### src/rtl/lockin_phase_scanner.sv
// Phase-offset scanner for a LockIn instance: passes a manual offset through while idle,
// otherwise steps the offset across N points, integrates the filtered signal at each point
// and remembers the offset that produced the largest signed integral.
module lockin_phase_scanner #(
   parameter int unsigned SIG_W       = 32,
   parameter int unsigned MAXDWELL_LG = 12,
   parameter int unsigned ACC_W       = 44
) (
   input  logic                    clk_in,
   input  logic                    rst_n_in,
   input  logic                    start_in,
   input  logic                    abort_in,
   input  logic [23:0]             manual_poff_in,
   input  logic [23:0]             phase_start_in,
   input  logic [23:0]             phase_step_in,
   input  logic [7:0]              num_steps_in,
   input  logic [15:0]             settle_in,
   input  logic [3:0]              dwell_log2_in,
   input  logic signed [SIG_W-1:0] signal_in,
   output logic [23:0]             poff_out,
   output logic                    busy_out,
   output logic                    done_out,
   output logic [7:0]              step_idx_out,
   output logic [23:0]             best_poff_out,
   output logic signed [ACC_W-1:0] best_acc_out
);

   // Sample counter wide enough to hold 2^MAXDWELL_LG - 1
   localparam int unsigned NS_W = MAXDWELL_LG + 1;

   typedef enum logic [2:0] {
      StIdle,
      StSettle,
      StIntegrate,
      StCompare,
      StDone
   } state_t;

   state_t                   r_state;
   state_t                   w_state_nxt;
   logic [23:0]              r_poff;
   logic [7:0]               r_step_idx;
   logic [15:0]              r_cnt;
   logic [NS_W-1:0]          r_ns;
   logic signed [ACC_W-1:0]  r_acc;
   logic signed [ACC_W-1:0]  r_best_acc;
   logic [23:0]              r_best_poff;
   logic [23:0]              r_cfg_step;
   logic [7:0]               r_cfg_last;
   logic [15:0]              r_cfg_settle;
   logic [3:0]               r_cfg_k;

   logic                     w_start;
   logic [3:0]               w_k_sat;
   logic [NS_W-1:0]          w_ns_init;
   logic signed [ACC_W-1:0]  w_sig_ext;
   logic signed [ACC_W-1:0]  w_acc_sum;
   logic                     w_better;
   logic                     w_last;

   // Datapath helpers: saturated dwell exponent, sample count, signed accumulate and compare
   always_comb begin
      w_start   = start_in && !abort_in;
      w_k_sat   = (dwell_log2_in > 4'(MAXDWELL_LG)) ? 4'(MAXDWELL_LG) : dwell_log2_in;
      w_ns_init = (NS_W'(1) << r_cfg_k) - NS_W'(1);
      w_sig_ext = {{(ACC_W - SIG_W){signal_in[SIG_W-1]}}, signal_in};
      w_acc_sum = r_acc + w_sig_ext;
      // First point always wins; later points must be strictly larger so ties keep the earlier
      w_better  = (r_step_idx == 8'd0) || (r_acc > r_best_acc);
      w_last    = (r_step_idx == r_cfg_last);
   end

   // State register
   always_ff @(posedge clk_in or negedge rst_n_in) begin
      if (!rst_n_in) begin
         r_state <= StIdle;
      end else begin
         r_state <= w_state_nxt;
      end
   end

   // Next-state decode and status outputs; abort wins over everything while scanning
   always_comb begin
      w_state_nxt = r_state;
      busy_out    = 1'b0;
      done_out    = 1'b0;
      unique case (r_state)
         StIdle: begin
            if (w_start) w_state_nxt = StSettle;
         end
         StSettle: begin
            busy_out = 1'b1;
            if (abort_in)            w_state_nxt = StIdle;
            else if (r_cnt == 16'd0) w_state_nxt = StIntegrate;
         end
         StIntegrate: begin
            busy_out = 1'b1;
            if (abort_in)               w_state_nxt = StIdle;
            else if (r_ns == '0)        w_state_nxt = StCompare;
         end
         StCompare: begin
            busy_out = 1'b1;
            if (abort_in)    w_state_nxt = StIdle;
            else if (w_last) w_state_nxt = StDone;
            else             w_state_nxt = StSettle;
         end
         StDone: begin
            done_out    = 1'b1;
            w_state_nxt = StIdle;
         end
         default: w_state_nxt = StIdle;
      endcase
   end

   // Scan datapath: offset sequencing, settle/dwell counters, accumulator and best tracking
   always_ff @(posedge clk_in or negedge rst_n_in) begin
      if (!rst_n_in) begin
         r_poff       <= '0;
         r_step_idx   <= '0;
         r_cnt        <= '0;
         r_ns         <= '0;
         r_acc        <= '0;
         r_best_acc   <= '0;
         r_best_poff  <= '0;
         r_cfg_step   <= '0;
         r_cfg_last   <= '0;
         r_cfg_settle <= '0;
         r_cfg_k      <= '0;
      end else begin
         unique case (r_state)
            StIdle: begin
               r_poff <= manual_poff_in;
               if (w_start) begin
                  r_poff       <= phase_start_in;
                  r_step_idx   <= 8'd0;
                  r_cnt        <= settle_in;
                  r_cfg_step   <= phase_step_in;
                  r_cfg_last   <= (num_steps_in == 8'd0) ? 8'd0 : num_steps_in - 8'd1;
                  r_cfg_settle <= settle_in;
                  r_cfg_k      <= w_k_sat;
               end
            end
            StSettle: begin
               if (abort_in) begin
                  r_poff <= manual_poff_in;
               end else if (r_cnt == 16'd0) begin
                  r_acc <= '0;
                  r_ns  <= w_ns_init;
               end else begin
                  r_cnt <= r_cnt - 16'd1;
               end
            end
            StIntegrate: begin
               if (abort_in) begin
                  r_poff <= manual_poff_in;
               end else begin
                  r_acc <= w_acc_sum;
                  if (r_ns != '0) r_ns <= r_ns - NS_W'(1);
               end
            end
            StCompare: begin
               if (abort_in) begin
                  r_poff <= manual_poff_in;
               end else begin
                  if (w_better) begin
                     r_best_acc  <= r_acc;
                     r_best_poff <= r_poff;
                  end
                  if (!w_last) begin
                     r_step_idx <= r_step_idx + 8'd1;
                     r_poff     <= r_poff + r_cfg_step;
                     r_cnt      <= r_cfg_settle;
                  end
               end
            end
            StDone: begin
               r_poff <= manual_poff_in;
            end
            default: begin
               r_poff <= manual_poff_in;
            end
         endcase
      end
   end

   assign poff_out      = r_poff;
   assign step_idx_out  = r_step_idx;
   assign best_poff_out = r_best_poff;
   assign best_acc_out  = r_best_acc;

endmodule

### config.mk
export PLATFORM = asap7
export DESIGN_NAME = lockin_phase_scanner
export DESIGN_NICKNAME = d
export VERILOG_FILES = /design/src/rtl/lockin_phase_scanner.sv
export SDC_FILE = /design/constraint.sdc
export NUM_CORES = 1
export LEC_CHECK = 0
export BUFFER_PORTS_ARGS = -buffer_cell BUFx2_ASAP7_75t_R
export CAP_MARGIN = 40
export CORE_MARGIN = 1
export CORE_UTILIZATION = 50
export CORNER = BC
export DETAILED_ROUTE_END_ITERATION = 10
export PLACE_DENSITY = 0.68
export SLEW_MARGIN = 15
export SYNTH_ARGS = -nofsm -noshare
export SYNTH_HDL_FRONTEND = slang
export SYNTH_SLANG_ARGS = --single-unit
### constraint.sdc
# times in ps, capacitances in fF
create_clock -name clk_in -period 470 [get_ports clk_in]
set_clock_uncertainty 15 [all_clocks]
set_input_delay 47 -clock clk_in [delete_from_list [all_inputs] [get_ports clk_in]]
set_output_delay 47 -clock clk_in [all_outputs]
set_load 2 [all_outputs]
# [Yosys cells after proc, flatten, opt, wreduce, memory -nomap -nowiden]
# Cells that the tools add are included.
[totals] wordCells=98 ff_bits=228 output_inout_bits=102
[classes] n_mux=36 order_cmp=2 n_bitwise=1 n_eq_ne=17 shifts=1 addsub=7 n_reduce_logical=22
[op_table] cell="44-bit 2-to-1 mux" count=3
[op_table] cell="24-bit 2-to-1 mux" count=4
[op_table] cell="44-bit one-hot mux with 2 select lines" count=1
[op_table] cell="16-bit 2-to-1 mux" count=5
[op_table] cell="24-bit one-hot mux with 3 select lines" count=1
[op_table] cell="13-bit 2-to-1 mux" count=4
[op_table] cell="16-bit one-hot mux with 3 select lines" count=1
[op_table] cell="44-bit by 32-bit adder with 44-bit output" count=1
[op_table] cell="44-bit > comparator" count=1
[op_table] cell="8-bit 2-to-1 mux" count=4
[op_table] cell="13-bit one-hot mux with 2 select lines" count=1
[op_table] cell="24-bit adder" count=1
[op_table] cell="3-bit 2-to-1 mux" count=7
[op_table] cell="16-bit zero test" count=1
[op_table] cell="8-bit zero test" count=2
[op_table] cell="2-bit != test, second input constant" count=8
[op_table] cell="8-bit one-hot mux with 2 select lines" count=1
[op_table] cell="16-bit by 1-bit subtractor with 16-bit output, second input constant" count=1
[op_table] cell="13-bit zero test" count=1
[op_table] cell="13-bit nonzero test" count=1
[op_table] cell="1-bit by 4-bit left shift with 13-bit output, first input constant" count=1
[op_table] cell="13-bit by 1-bit subtractor with 13-bit output, second input constant" count=1
[op_table] cell="13-bit by 2-bit subtractor with 13-bit output, second input constant" count=1
[op_table] cell="3-bit one-hot mux with 4 select lines" count=1
[op_table] cell="25 further kinds" count=33

# [Depth between registers and ports, before layout]
# Gate-level depths: netlist of the first run.
[depth] ltp_word=5 ltp_mapped=13 ltp_nobuf=13

# [Least setup slack after synthesis of the first run]
# OpenSTA, ideal clock, no wires.
[synth_path] path_type="register -> register" start="reg r_poff[1] (netlist: poff_out[1])" end="reg r_poff[22] (netlist: poff_out[22])" setup_time_ps=5.8 arrival_time_ps=313.8 stages_incl_launch_ff=13 slack_ps=135.4 path_buffers=0 cell_sequence="DFFASRHQNx1 > INVx1 > FAx1 > MAJx2 > AOI211x1 > OA211x2 > NAND2x1 > AND4x1 > OA31x2 > OA211x2 > XOR2x2 > AO222x2 > AO32x1"
[synth_between] elab_chain_len=4
[synth_rtl] item="start: declaration" line_no="41" text="logic [23:0] r_poff;"
[synth_rtl] item="start signal: assignment" line_no="132" text="r_poff <= manual_poff_in;"
[synth_rtl] item="start signal: assignment" line_no="134" text="r_poff <= phase_start_in;"
[synth_rtl] item="start signal: assignment" line_no="145" text="r_poff <= manual_poff_in;"
[synth_rtl] item="24-bit adder" line_no="171" text="r_poff <= r_poff + r_cfg_step;"
[synth_rtl] item="24-bit 2-to-1 mux" line_no="169" text="if (!w_last) begin"
[synth_rtl] item="24-bit 2-to-1 mux" line_no="162" text="if (abort_in) begin"
[synth_rtl] item="24-bit one-hot mux with 3 select lines" line_no="130" text="unique case (r_state)"
# Every way passes these cells. The select of a mux whose other input is x is not followed.
# A chain may end at the register's enable or synchronous reset.

# [Worst setup path in the final report of the first run]
[layout_path] start="reg r_acc[39]" end="reg r_best_acc[11] (netlist: best_acc_out[11])"
[layout_between] elab_chain_len=3
[layout_rtl] item="start: declaration" line_no="45" text="logic signed [ACC_W-1:0] r_acc;"
[layout_rtl] item="start signal: assignment" line_no="157" text="r_acc <= w_acc_sum;"
[layout_rtl] item="44-bit > comparator" line_no="69" text="w_better = (r_step_idx == 8'd0) || (r_acc > r_best_acc);"
[layout_rtl] item="1-bit logical OR" line_no="69"
[layout_rtl] item="3-bit AND reduction (no line)"
[layout_rtl] item="end signal: assignment" line_no="166" text="r_best_acc <= r_acc;"
[layout_rtl] item="end: declaration" line_no="46" text="logic signed [ACC_W-1:0] r_best_acc;"
# Every way passes these cells.

==> results.sh, run 1 <==
export IMPL_chipHeight_um=24.6
export IMPL_insertedDiodeCount=0
export IMPL_number_of_drc_violations_after_detailed_routing_iteration_0=574
export IMPL_chipWidth_um=24.6
export IMPL_numCtsBuffers=15
export IMPL_layout_cells_non_filler=2666
export IMPL_synthesis_area_per_instance_um2=0.133
export IMPL_synth_cell_type_count=49
export IMPL_worstSetupPathType="reg2reg"
export IMPL_cp_data_arrival_time_ps=432
export IMPL_detail_route_wl_per_cell_um=2.37
export IMPL_buffer_ports_inserted=237
export IMPL_p_leak_nw=172
export IMPL_placed_cell_area_um2=281
export IMPL_dpl_hpwl_um=4680
export IMPL_synth_top_area_frac=0.338
export IMPL_cp_data_required_time_ps=506
export IMPL_crit_path_max_fanout=36
export IMPL_worst_ir_drop_vdd_uv=3830
export IMPL_yosys_top_cells_area="DFFASRHQNx1, XNOR2x2, AO21x1, OA21x2, NAND2x1"
export IMPL_grt_setup_unrepaired="false"
export IMPL_place_congestion=0.581
export IMPL_worstSkewPairLatency_ps=68
export IMPL_switching_share=0.375
export IMPL_post_drt_via_cell_ratio=7.74
export IMPL_stdcell_area_um2=300
export IMPL_ant_nets=0
export IMPL_synthCells=1926
export IMPL_layout_worst_path_cycle_share=0.843
export IMPL_post_synth_top_area_cell="DFFASRHQNx1"
export IMPL_drive_above_1_share=0.410
export IMPL_post_cts_repair_setup_buffers=0
export IMPL_max_slew_margin_rel=0.403
export IMPL_fin_crit_ps=396
export IMPL_mappedNetlistArea_um2=256
export IMPL_cts_root_buf="BUFx8"
export IMPL_synth_yosys_seq_area_share=0.338
export IMPL_power_report_internal_total_mw=1.82
export IMPL_grt_first_pass_wirelength_um=9820
export IMPL_p_per_area_mw_per_mm2=9730
export IMPL_final_setup_viol_count=0
export IMPL_first_global_vias=18900
export IMPL_seq_power_share=0.323
export IMPL_numPlacedInstances=2460
export IMPL_drtPass1Iterations=4
export IMPL_synth_cells_most_frequent="DFFASRHQNx1, INVx1, AO21x1"
export IMPL_grt_remaining_overflow=0
export IMPL_timing_setup_tns_ps=0
export IMPL_cts_sink_count=228
export IMPL_grt_max_degree=62
export IMPL_tritoncts_clock_tree="done"
export IMPL_comb_power_share=0.470
export IMPL_timing_hold_worst_class="in2async"
export IMPL_floorplan_rows=83
export IMPL_via_count=20600
export IMPL_share_of_synthesized_registers_carrying_an_async_set_or_reset=1.00
export IMPL_area_growth_synth_to_final_pct=17.2
export IMPL_switchingPower_mw=1.09
export IMPL_dominantRegCellSynth="DFFASRHQNx1"
export IMPL_ctsLongestPathBuffers=3
export IMPL_post_detailed_route_drc_marker_count=0
export IMPL_fmaxAchievable_mhz=2520
export IMPL_placeable_core_area_um2=506
export IMPL_initial_core_util=0.505
export IMPL_boundaryPins=238
export IMPL_nNetsFinal=2629
export IMPL_finalWirelength_um=6310
export IMPL_groute_usage_overall=0.123
export IMPL_final_number_of_hold_violating_endpoints=0
export IMPL_fp_dieArea_um2=606
export IMPL_most_numerous_cell_in_the_yosys_netlist="DFFASRHQNx1"
export IMPL_startpoint_type_of_the_worst_setup_path="flip-flop"
export IMPL_path_clk_slew_ps=16
export IMPL_critPathCaptureType="flip-flop"
export IMPL_finalMaxSlewViolations=0
export IMPL_clock_share_of_power=0.207
export IMPL_post_synthesis_sequential_element_count=228
export IMPL_maxCapViolCount=0
export IMPL_yosysWarnings=1
export IMPL_tightestPinTransition_ps=191
export IMPL_outcome="completed"
export IMPL_cts_htree_levels=1
==> cell usage in the layout (no fill, tap or decap), types with 5 or more instances in the layout <==
master	Yosys	layout
OR2x2	41	41
AND4x1	27	27
MAJx2	39	39
BUFx2	100	418
BUFx3	8	18
AND5x1	5	5
XNOR2x2	108	108
AO221x1	31	31
AND2x2	112	112
AND3x1	79	78
OR3x1	39	39
OR4x1	10	10
AOI21x1	31	31
OAI22x1	12	12
DFFASRHQNx1	228	228
OR5x1	8	8
AO222x2	13	13
AO21x1	185	185
NOR2x1	77	77
NAND2x1	154	153
BUFx8	0	5
OAI21x1	57	57
AOI22x1	17	17
AO32x1	36	36
INVx1	202	202
AO22x1	33	33
BUFx16f	0	12
TIEHIx1	1	228
XOR2x2	35	35
OA211x2	47	47
OA21x2	134	134
BUFx6f	9	10
==> cell type report <==
class	count	area, µm²
clock buffer	21	5.34
sequential	228	86.4
inverter	203	8.89
clock inverter	5	0.481
timing repair buffer	445	33.5
fill	2688	206
tap	166	4.84
multi-input combinational	1370	150
tie	228	9.97
==> sequential cells by signal, summed over array words and instances, names as in the netlist <==
name / flops
r_cfg_k: 4
r_cfg_settle: 16
best_poff_out: 24
r_cnt: 16
poff_out: 24
step_idx_out: 8
best_acc_out: 44
r_acc: 44
r_state: 3
r_ns: 13
r_cfg_last: 8
r_cfg_step: 24
==> power by group through the flow <==
| stage | combinational [mW] | sequential, mW | clock [mW] |
|---|---|---|---|
| floorplan | 1.21 | 0.875 | 0 |
| global placement | 1.30 | 0.950 | 0 |
| detailed placement | 1.30 | 0.952 | 0 |
| CTS | 1.36 | 0.940 | 0.608 |
| global route | 1.42 | 0.952 | 0.631 |
| finish | 1.37 | 0.941 | 0.604 |
==> stage by stage <==
step,power [mW],setup slack [ps],utilization,hold WS [ps]
2_1_floorplan,2.08,135,-,15.1
3_3_place_gp,2.25,95.6,0.554,23.2
3_5_place_dp,2.26,87.6,0.555,23.7
4_1_cts,2.91,84.0,0.592,0.122
5_1_grt,3.01,63.2,0.592,0.0123
6_report,2.92,73.8,0.592,1.95
==> routing by layer <==
layer | global-route usage | routed length [µm]
M2 | 0.276 | 2190
M3 | 0.266 | 3250
M7 | 0 | 0
M5 | 0.0296 | 240
M4 | 0.0240 | 616
M6 | 0.00173 | 9
==> final timing paths <==
check                      depth (start not counted)     startpoint                to  slack, ps
setup / recovery                                  10      r_acc[39]  best_acc_out[11]         74
max in group asynchronous                          4       rst_n_in          r_cnt[2]        328
hold reg to reg                                    1        r_ns[3]           r_ns[3]         24
setup reg to reg                                  10      r_acc[39]  best_acc_out[11]         74
min in group clk_in                                4  settle_in[14]  r_cfg_settle[14]          2
hold / removal                                     3       rst_n_in          r_acc[7]          2
==> critical path, cell delays in order, from the launching register on <==
cell and delay, ps:
DFFASRHQNx1 70, INVx1 33, OA21x2 23, AND5x1 28
AND4x1 25, AND4x1 26, AO221x1 22, OA21x2 16
OA21x2 41, BUFx6f 33, OA21x2 24
==> repair_timing <==
item / 4_1_cts / 5_1_grt
hold endpoints to repair: 143 / 4
resized for setup: 0 / 0
hold buffers: 176 / 4
setup endpoints to repair: 0 / 0
==> logic make-up after synthesis <==
logic type,Yosys count,share of synthesized area
and+or+nand+nor,564,0.201
xor gates and xnor gates,144,0.0904
DFF,228,0.338
AOI/OAI and AO/OA,621,0.274
adders and majority gates,41,0.0216
buffers and inverters,327,0.0749
other,1,0.000171
(Power assumes the default switching activity.)
==> inputs of run 2 (changes only) <==
--- a/config.mk
+++ b/config.mk
@@ -5,13 +5,14 @@
 export SDC_FILE = /design/constraint.sdc
 export NUM_CORES = 1
 export LEC_CHECK = 0
+export ABC_AREA = 1
 export BUFFER_PORTS_ARGS = -buffer_cell BUFx2_ASAP7_75t_R
 export CAP_MARGIN = 40
 export CORE_MARGIN = 1
 export CORE_UTILIZATION = 50
 export CORNER = BC
 export DETAILED_ROUTE_END_ITERATION = 10
-export PLACE_DENSITY = 0.68
+export PLACE_DENSITY = 0.67
 export SLEW_MARGIN = 15
 export SYNTH_ARGS = -nofsm -noshare
 export SYNTH_HDL_FRONTEND = slang
==> constraint.sdc (replaced) <==
# times in ps, capacitances in fF
create_clock -name clk_in -period 397 [get_ports clk_in]
set_clock_uncertainty 15 [all_clocks]
set_input_delay 39.7 -clock clk_in [delete_from_list [all_inputs] [get_ports clk_in]]
set_output_delay 39.7 -clock clk_in [all_outputs]
set_load 2 [all_outputs]
==> results.sh, run 2 <==
export IMPL_outcome="completed"
export IMPL_nNetsFinal=2958
export IMPL_leading_cell_type_in_the_layout_fill_and_taps_excluded="BUFx2"
export IMPL_post_synthesis_sequential_element_count=228
export IMPL_cts_htree_levels=1
export IMPL_fin_ws_ps=54.1
export IMPL_synth_cell_type_count=42
export IMPL_boundaryPins=238
export IMPL_detail_route_wl_per_cell_um=2.07
export IMPL_grt_max_degree=74
export IMPL_worst_path_stages=11
export IMPL_most_numerous_cell_in_the_yosys_netlist="INVx1"
export IMPL_seq_power_share=0.237
export IMPL_final_setup_viol_count=0
export IMPL_numCtsBuffers=15
export IMPL_grt_first_pass_wirelength_um=9770
export IMPL_crit_family="buffers and inverters"
export IMPL_p_per_area_mw_per_mm2=22500
export IMPL_synth_top_area_frac=0.319
export IMPL_max_slew_margin_rel=0.287
export IMPL_via_count=20700
export IMPL_start_point_of_the_critical_path="r_state[2]"
export IMPL_cts_root_buf="BUFx8"
export IMPL_chipWidth_um=25.3
export IMPL_ant_nets=0
export IMPL_worstSetupPathType="reg2reg"
export IMPL_final_number_of_hold_violating_endpoints=0
export IMPL_most_common_layout_cells="BUFx2, INVx1, NAND2x1"
export IMPL_synthCells=2152
export IMPL_worst_ir_drop_vdd_uv=6160
export IMPL_routedLengthm2_um=2190
export IMPL_number_of_drc_violations_after_detailed_routing_iteration_0=312
export IMPL_p_leak_nw=178
export IMPL_grt_setup_unrepaired="false"
export IMPL_synth_cells_most_frequent="INVx1, NAND2x1, DFFASRHQNx1"
export IMPL_finalMaxSlewViolations=0
export IMPL_dpl_hpwl_um=4700
export IMPL_final_core_util=0.606
export IMPL_share_of_synthesized_registers_carrying_an_async_set_or_reset=1.00
export IMPL_drive_above_1_share=0.329
export IMPL_drtPass1Iterations=4
export IMPL_cp_data_arrival_time_ps=382
export IMPL_synth_yosys_seq_area_share=0.319
export IMPL_area_growth_synth_to_final_pct=19.0
export IMPL_ctsLongestPathBuffers=3
export IMPL_cts_repair_resize_count=0
export IMPL_comb_power_share=0.664
export IMPL_grt_remaining_overflow=0
export IMPL_chipHeight_um=25.3
export IMPL_timing_setup_tns_ps=0
export IMPL_timing_critical_path_cells="INVx1 > NOR2x1 > AND3x1 > NOR2x1 > INVx1 > NOR2x1 > INVx2 > AOI221x1 > BUFx2 > AOI21x1 > BUFx2"
export IMPL_switchingPower_mw=3.44
export IMPL_fin_crit_ps=343
export IMPL_cts_sink_count=228
export IMPL_mappedNetlistArea_um2=271
export IMPL_reg2reg_setup_slack_ps=54
export IMPL_buffer_ports_inserted=237
export IMPL_yosysWarnings=1
export IMPL_reg2reg_to="poff_out[22]"
export IMPL_yosys_top_cells_area="DFFASRHQNx1, NAND2x1, OAI21x1, NOR2x1, INVx1"
export IMPL_cts_hold_buf=236
export IMPL_worst_path_buf_inv=5
export IMPL_crit_path_max_fanout=24
export IMPL_critPathCaptureType="flip-flop"
export IMPL_post_cts_repair_setup_buffers=0
export IMPL_m4_wirelength_um=546
export IMPL_cpPeakStageDelay_ps=54
export IMPL_post_synth_top_area_cell="DFFASRHQNx1"
export IMPL_total_power_mw=7.28
export IMPL_timing_hold_worst_class="in2async"
export IMPL_synthesis_area_per_instance_um2=0.126
export IMPL_worstSkewPairLatency_ps=68
export IMPL_preCtsSetupSlack_ps=70.7
export IMPL_tritoncts_clock_tree="done"
export IMPL_insertedDiodeCount=0
export IMPL_rr_startpoint="r_state[2]"
export IMPL_hold_slack_ps=3.13
export IMPL_post_detailed_route_drc_marker_count=0
export IMPL_first_global_vias=19800
export IMPL_floorplan_rows=85
export IMPL_startpoint_type_of_the_worst_setup_path="flip-flop"
export IMPL_power_report_internal_total_mw=3.83
export IMPL_groute_usage_overall=0.116
export IMPL_critical_path_most_common_cell="NOR2x1"
export IMPL_clock_share_of_power=0.098
export IMPL_tightestPinTransition_ps=228
export IMPL_dominantRegCellSynth="DFFASRHQNx1"
export IMPL_initial_core_util=0.509
export IMPL_m3WireLength_um=3260
export IMPL_finalWirelength_um=6200
export IMPL_crit_path_top_delay_cell="DFFASRHQNx1"
export IMPL_post_drt_via_cell_ratio=6.90
export IMPL_maxCapViolCount=0
export IMPL_place_congestion=0.568
export IMPL_switching_share=0.473
export IMPL_worst_setup_path_endpoint="poff_out[22]"
export IMPL_fp_dieArea_um2=640
export IMPL_cp_data_required_time_ps=436
export IMPL_layout_filler_cells=2929
export IMPL_placeable_core_area_um2=533
export IMPL_path_clk_slew_ps=14
export IMPL_layout_worst_path_cycle_share=0.864
export IMPL_fmaxAchievable_mhz=2920
export IMPL_ff2ff_path_depth=11
[run 2: cell count changes in the layout (fill, tap and decap cells not counted), sizes merged, moves of 57 or more]
cell,change
NOR2,+98
AOI21,+76
BUF,+57
OAI21,+93
XNOR2,-57
XOR2,+60
OA21,-100
INV,+153
NAND2,+211
[run 2: how the worst min path moves through the flow]
stage          depth (start not counted)  slack [ps]         endpoint
6_report                               3           3       r_state[1]
5_1_grt                                4           1        r_acc[11]
4_1_cts                                5        0.04   r_cfg_step[19]
3_5_place_dp                           1          26    r_cfg_last[3]
3_3_place_gp                           1          25    r_cfg_last[3]
2_1_floorplan                          0           8  best_acc_out[0]
[run 2: stage by stage]
stage               instances  area, µm²
floorplan                2379        281
global placement         2736        300
detailed placement       2737        300
CTS                      2998        323
global route             2998        323
finish                   2998        323
[run 2: cells by family (layout without fill, tap and decap cells)]
group                    count (synthesis)  in the layout  share of synthesized area
AND/OR/NAND/NOR                        758            758                      0.265
other                                    1            228                   0.000161
XOR/XNOR                               147            147                     0.0870
flip-flops                             228            228                      0.319
adder cells (fa/ha/maj)                 31             31                     0.0155
buffers and inverters                  435            884                     0.0825
AO/OA/AOI/OAI                          552            552                      0.231
[run 2: cell type report]
| type | count | area (µm²) | area share |
|---|---|---|---|
| multi-input combinational | 1488 | 162 | 0.503 |
| sequential | 228 | 86.4 | 0.268 |
| timing repair buffer | 500 | 37.3 | 0.116 |
| inverter | 359 | 15.9 | 0.0492 |
| tie | 228 | 9.97 | 0.0309 |
| clock buffer | 23 | 5.58 | 0.0173 |
| tap | 170 | 4.96 | 0.0154 |
| clock inverter | 2 | 0.219 | 0.000677 |
[run 2: power groups by stage]
| stage | logic (mW) | clock network, mW | registers (mW) |
|---|---|---|---|
| after floorplan | 4.06 | 0 | 1.67 |
| after global placement | 4.59 | 0 | 1.74 |
| after detailed placement | 4.63 | 0 | 1.74 |
| after CTS | 4.84 | 0.726 | 1.73 |
| after global routing | 5.06 | 0.752 | 1.75 |
| final | 4.83 | 0.716 | 1.73 |
[run 2: tightest hold or removal path, cell delays in order]
cell and delay (ps):
BUFx2 10, BUFx2 12, BUFx4f 31
[run 2: per-layer routing]
metal	vias to the layer above	share of wire	GRT usage
M3	1049	0.53	0.260
M6	0	0	0
M1	7957	-	-
M2	11500	0.35	0.252
M5	0	0.032	0.0233
M7	-	0	0
M4	175	0.088	0.0235
==> inputs of run 3 (changes only) <==
--- a/config.mk
+++ b/config.mk
@@ -6,7 +6,7 @@
 export NUM_CORES = 1
 export LEC_CHECK = 0
 export ABC_AREA = 1
-export BUFFER_PORTS_ARGS = -buffer_cell BUFx2_ASAP7_75t_R
+export BUFFER_PORTS_ARGS = -buffer_cell BUFx3_ASAP7_75t_R
 export CAP_MARGIN = 40
 export CORE_MARGIN = 1
 export CORE_UTILIZATION = 50
==> results.sh, run 3 (same netlist as run 2, synthesis figures left out) <==
export IMPL_outcome="finished with violations"
export IMPL_violations="negative hold slack"
export IMPL_grt_setup_unrepaired="false"
export IMPL_maxCapViolCount=0
export IMPL_startpoint_type_of_the_worst_setup_path="flip-flop"
export IMPL_finalMaxSlewViolations=0
export IMPL_worst_hold_path_endpoint="r_acc[0]"
export IMPL_tightestPinTransition_ps=277
export IMPL_preCtsSetupSlack_ps=52.5
export IMPL_fp_dieArea_um2=640
export IMPL_leading_cell_type_in_the_layout_fill_and_taps_excluded="INVx1"
export IMPL_fin_ws_ps=13.0
export IMPL_worst_ir_drop_vdd_uv=6660
export IMPL_detail_route_wl_per_cell_um=2.07
export IMPL_ff2ff_path_depth=8
export IMPL_start_point_of_the_critical_path="r_state[0]"
export IMPL_p_per_area_mw_per_mm2=22500
export IMPL_first_global_vias=19900
export IMPL_finalWirelength_um=6240
export IMPL_post_drt_via_cell_ratio=6.84
export IMPL_layout_filler_cells=2992
export IMPL_drtPass1Iterations=4
export IMPL_cp_data_arrival_time_ps=418
export IMPL_via_count=20600
export IMPL_m4_wirelength_um=540
export IMPL_final_setup_viol_count=0
export IMPL_most_common_layout_cells="INVx1, NAND2x1, BUFx2, BUFx3"
export IMPL_grt_max_degree=75
export IMPL_insertedDiodeCount=0
export IMPL_path_clk_slew_ps=22
export IMPL_ant_nets=0
export IMPL_grt_first_pass_wirelength_um=9940
export IMPL_m3WireLength_um=3300
export IMPL_cts_htree_levels=1
export IMPL_fmaxAchievable_mhz=2600
export IMPL_hold_path_cell_count=5
export IMPL_timing_hold_worst_class="in2reg"
export IMPL_fin_crit_ps=384
export IMPL_layout_worst_path_cycle_share=0.967
export IMPL_floorplan_rows=85
export IMPL_placed_cell_area_um2=303
export IMPL_placeable_core_area_um2=533
export IMPL_chipWidth_um=25.3
export IMPL_cts_sink_count=228
export IMPL_number_of_drc_violations_after_detailed_routing_iteration_0=342
export IMPL_ctsLongestPathBuffers=3
export IMPL_groute_usage_overall=0.118
export IMPL_boundaryPins=238
export IMPL_reg2reg_to="poff_out[20]"
export IMPL_total_power_mw=7.40
export IMPL_hold_slack_ps=-1.30
export IMPL_tritoncts_clock_tree="done"
export IMPL_place_congestion=0.590
export IMPL_final_number_of_hold_violating_endpoints=2
export IMPL_area_growth_synth_to_final_pct=20.9
export IMPL_initial_core_util=0.509
export IMPL_chipHeight_um=25.3
export IMPL_worstSetupPathType="reg2reg"
export IMPL_max_slew_margin_rel=0.133
export IMPL_nNetsFinal=2974
export IMPL_reg2reg_setup_slack_ps=13
export IMPL_buffer_ports_inserted=237
export IMPL_numCtsBuffers=15
export IMPL_timing_setup_tns_ps=0
export IMPL_numPlacedInstances=2736
export IMPL_dpl_hpwl_um=4660
export IMPL_cts_root_buf="BUFx8"
export IMPL_drive_above_1_share=0.333
export IMPL_grt_remaining_overflow=0
export IMPL_crit_path_max_fanout=74
export IMPL_critPathCaptureType="flip-flop"
export IMPL_min_from="signal_in[0]"
export IMPL_cp_data_required_time_ps=431
export IMPL_layout_cells_non_filler=3015
export IMPL_p_leak_nw=184
export IMPL_rr_startpoint="r_state[0]"
export IMPL_final_core_util=0.616
export IMPL_stdcell_area_um2=328
export IMPL_worstSkewPairLatency_ps=68
export IMPL_post_detailed_route_drc_marker_count=0
export IMPL_post_cts_repair_setup_buffers=0
export IMPL_routedLengthm2_um=2210
-- run 3: cell types whose count changed in the layout (fill, tap and decap cells not counted), sizes merged --
| cell | delta |
|---|---|
| INV | +3 |
| CKINVDC | +1 |
| BUF | +13 |
-- run 3: routing by layer --
layer	GRT usage	up-vias
M7	0	-
M6	0	0
M5	0.0226	2
M4	0.0244	174
M3	0.265	1067
M2	0.257	11400
M1	-	7987
-- run 3: timing repair --
action / in CTS / in global routing
hold buffers: 252 / 1
gates resized for setup: 0 / 0
endpoints found under the hold margin: 167 / 1
-- run 3: worst max-delay path, stage by stage, from the launching register on --
cell and delay [ps]:
DFFASRHQNx1 58, AND3x1 31, BUFx3 38, AND2x2 33
BUFx6f 24, AOI221x1 32, BUFx2 24, AOI21x1 7
BUFx2 14
-- run 3: area by class of cell --
class	instances	area (µm²)	area share
clock buffers	20	5.42	0.0165
clock inverters	6	0.889	0.00271
inverters	359	15.9	0.0484
multi-input cells	1488	162	0.495
flip-flops and latches	228	86.4	0.263
well taps	170	4.96	0.0151
tie cells	228	9.97	0.0304
repair buffers	516	42.0	0.128
-- run 3: worst max path at each step --
| stage | endpoint | depth (start not counted) |
|---|---|---|
| 4_1_cts | step_idx_out[7] | 10 |
| 3_3_place_gp | step_idx_out[7] | 10 |
| 2_1_floorplan | best_acc_out[25] | 16 |
| 3_5_place_dp | step_idx_out[7] | 10 |
| 5_1_grt | poff_out[23] | 8 |
| 6_report | poff_out[20] | 8 |
-- run 3: power breakdown --
| part | total [mW] | internal, mW | switching, mW |
|---|---|---|---|
| clock | 0.742 | 0.397 | 0.345 |
| combinational | 4.93 | 2.20 | 2.73 |
| sequential | 1.73 | 1.32 | 0.401 |
| total | 7.40 | 3.92 | 3.47 |
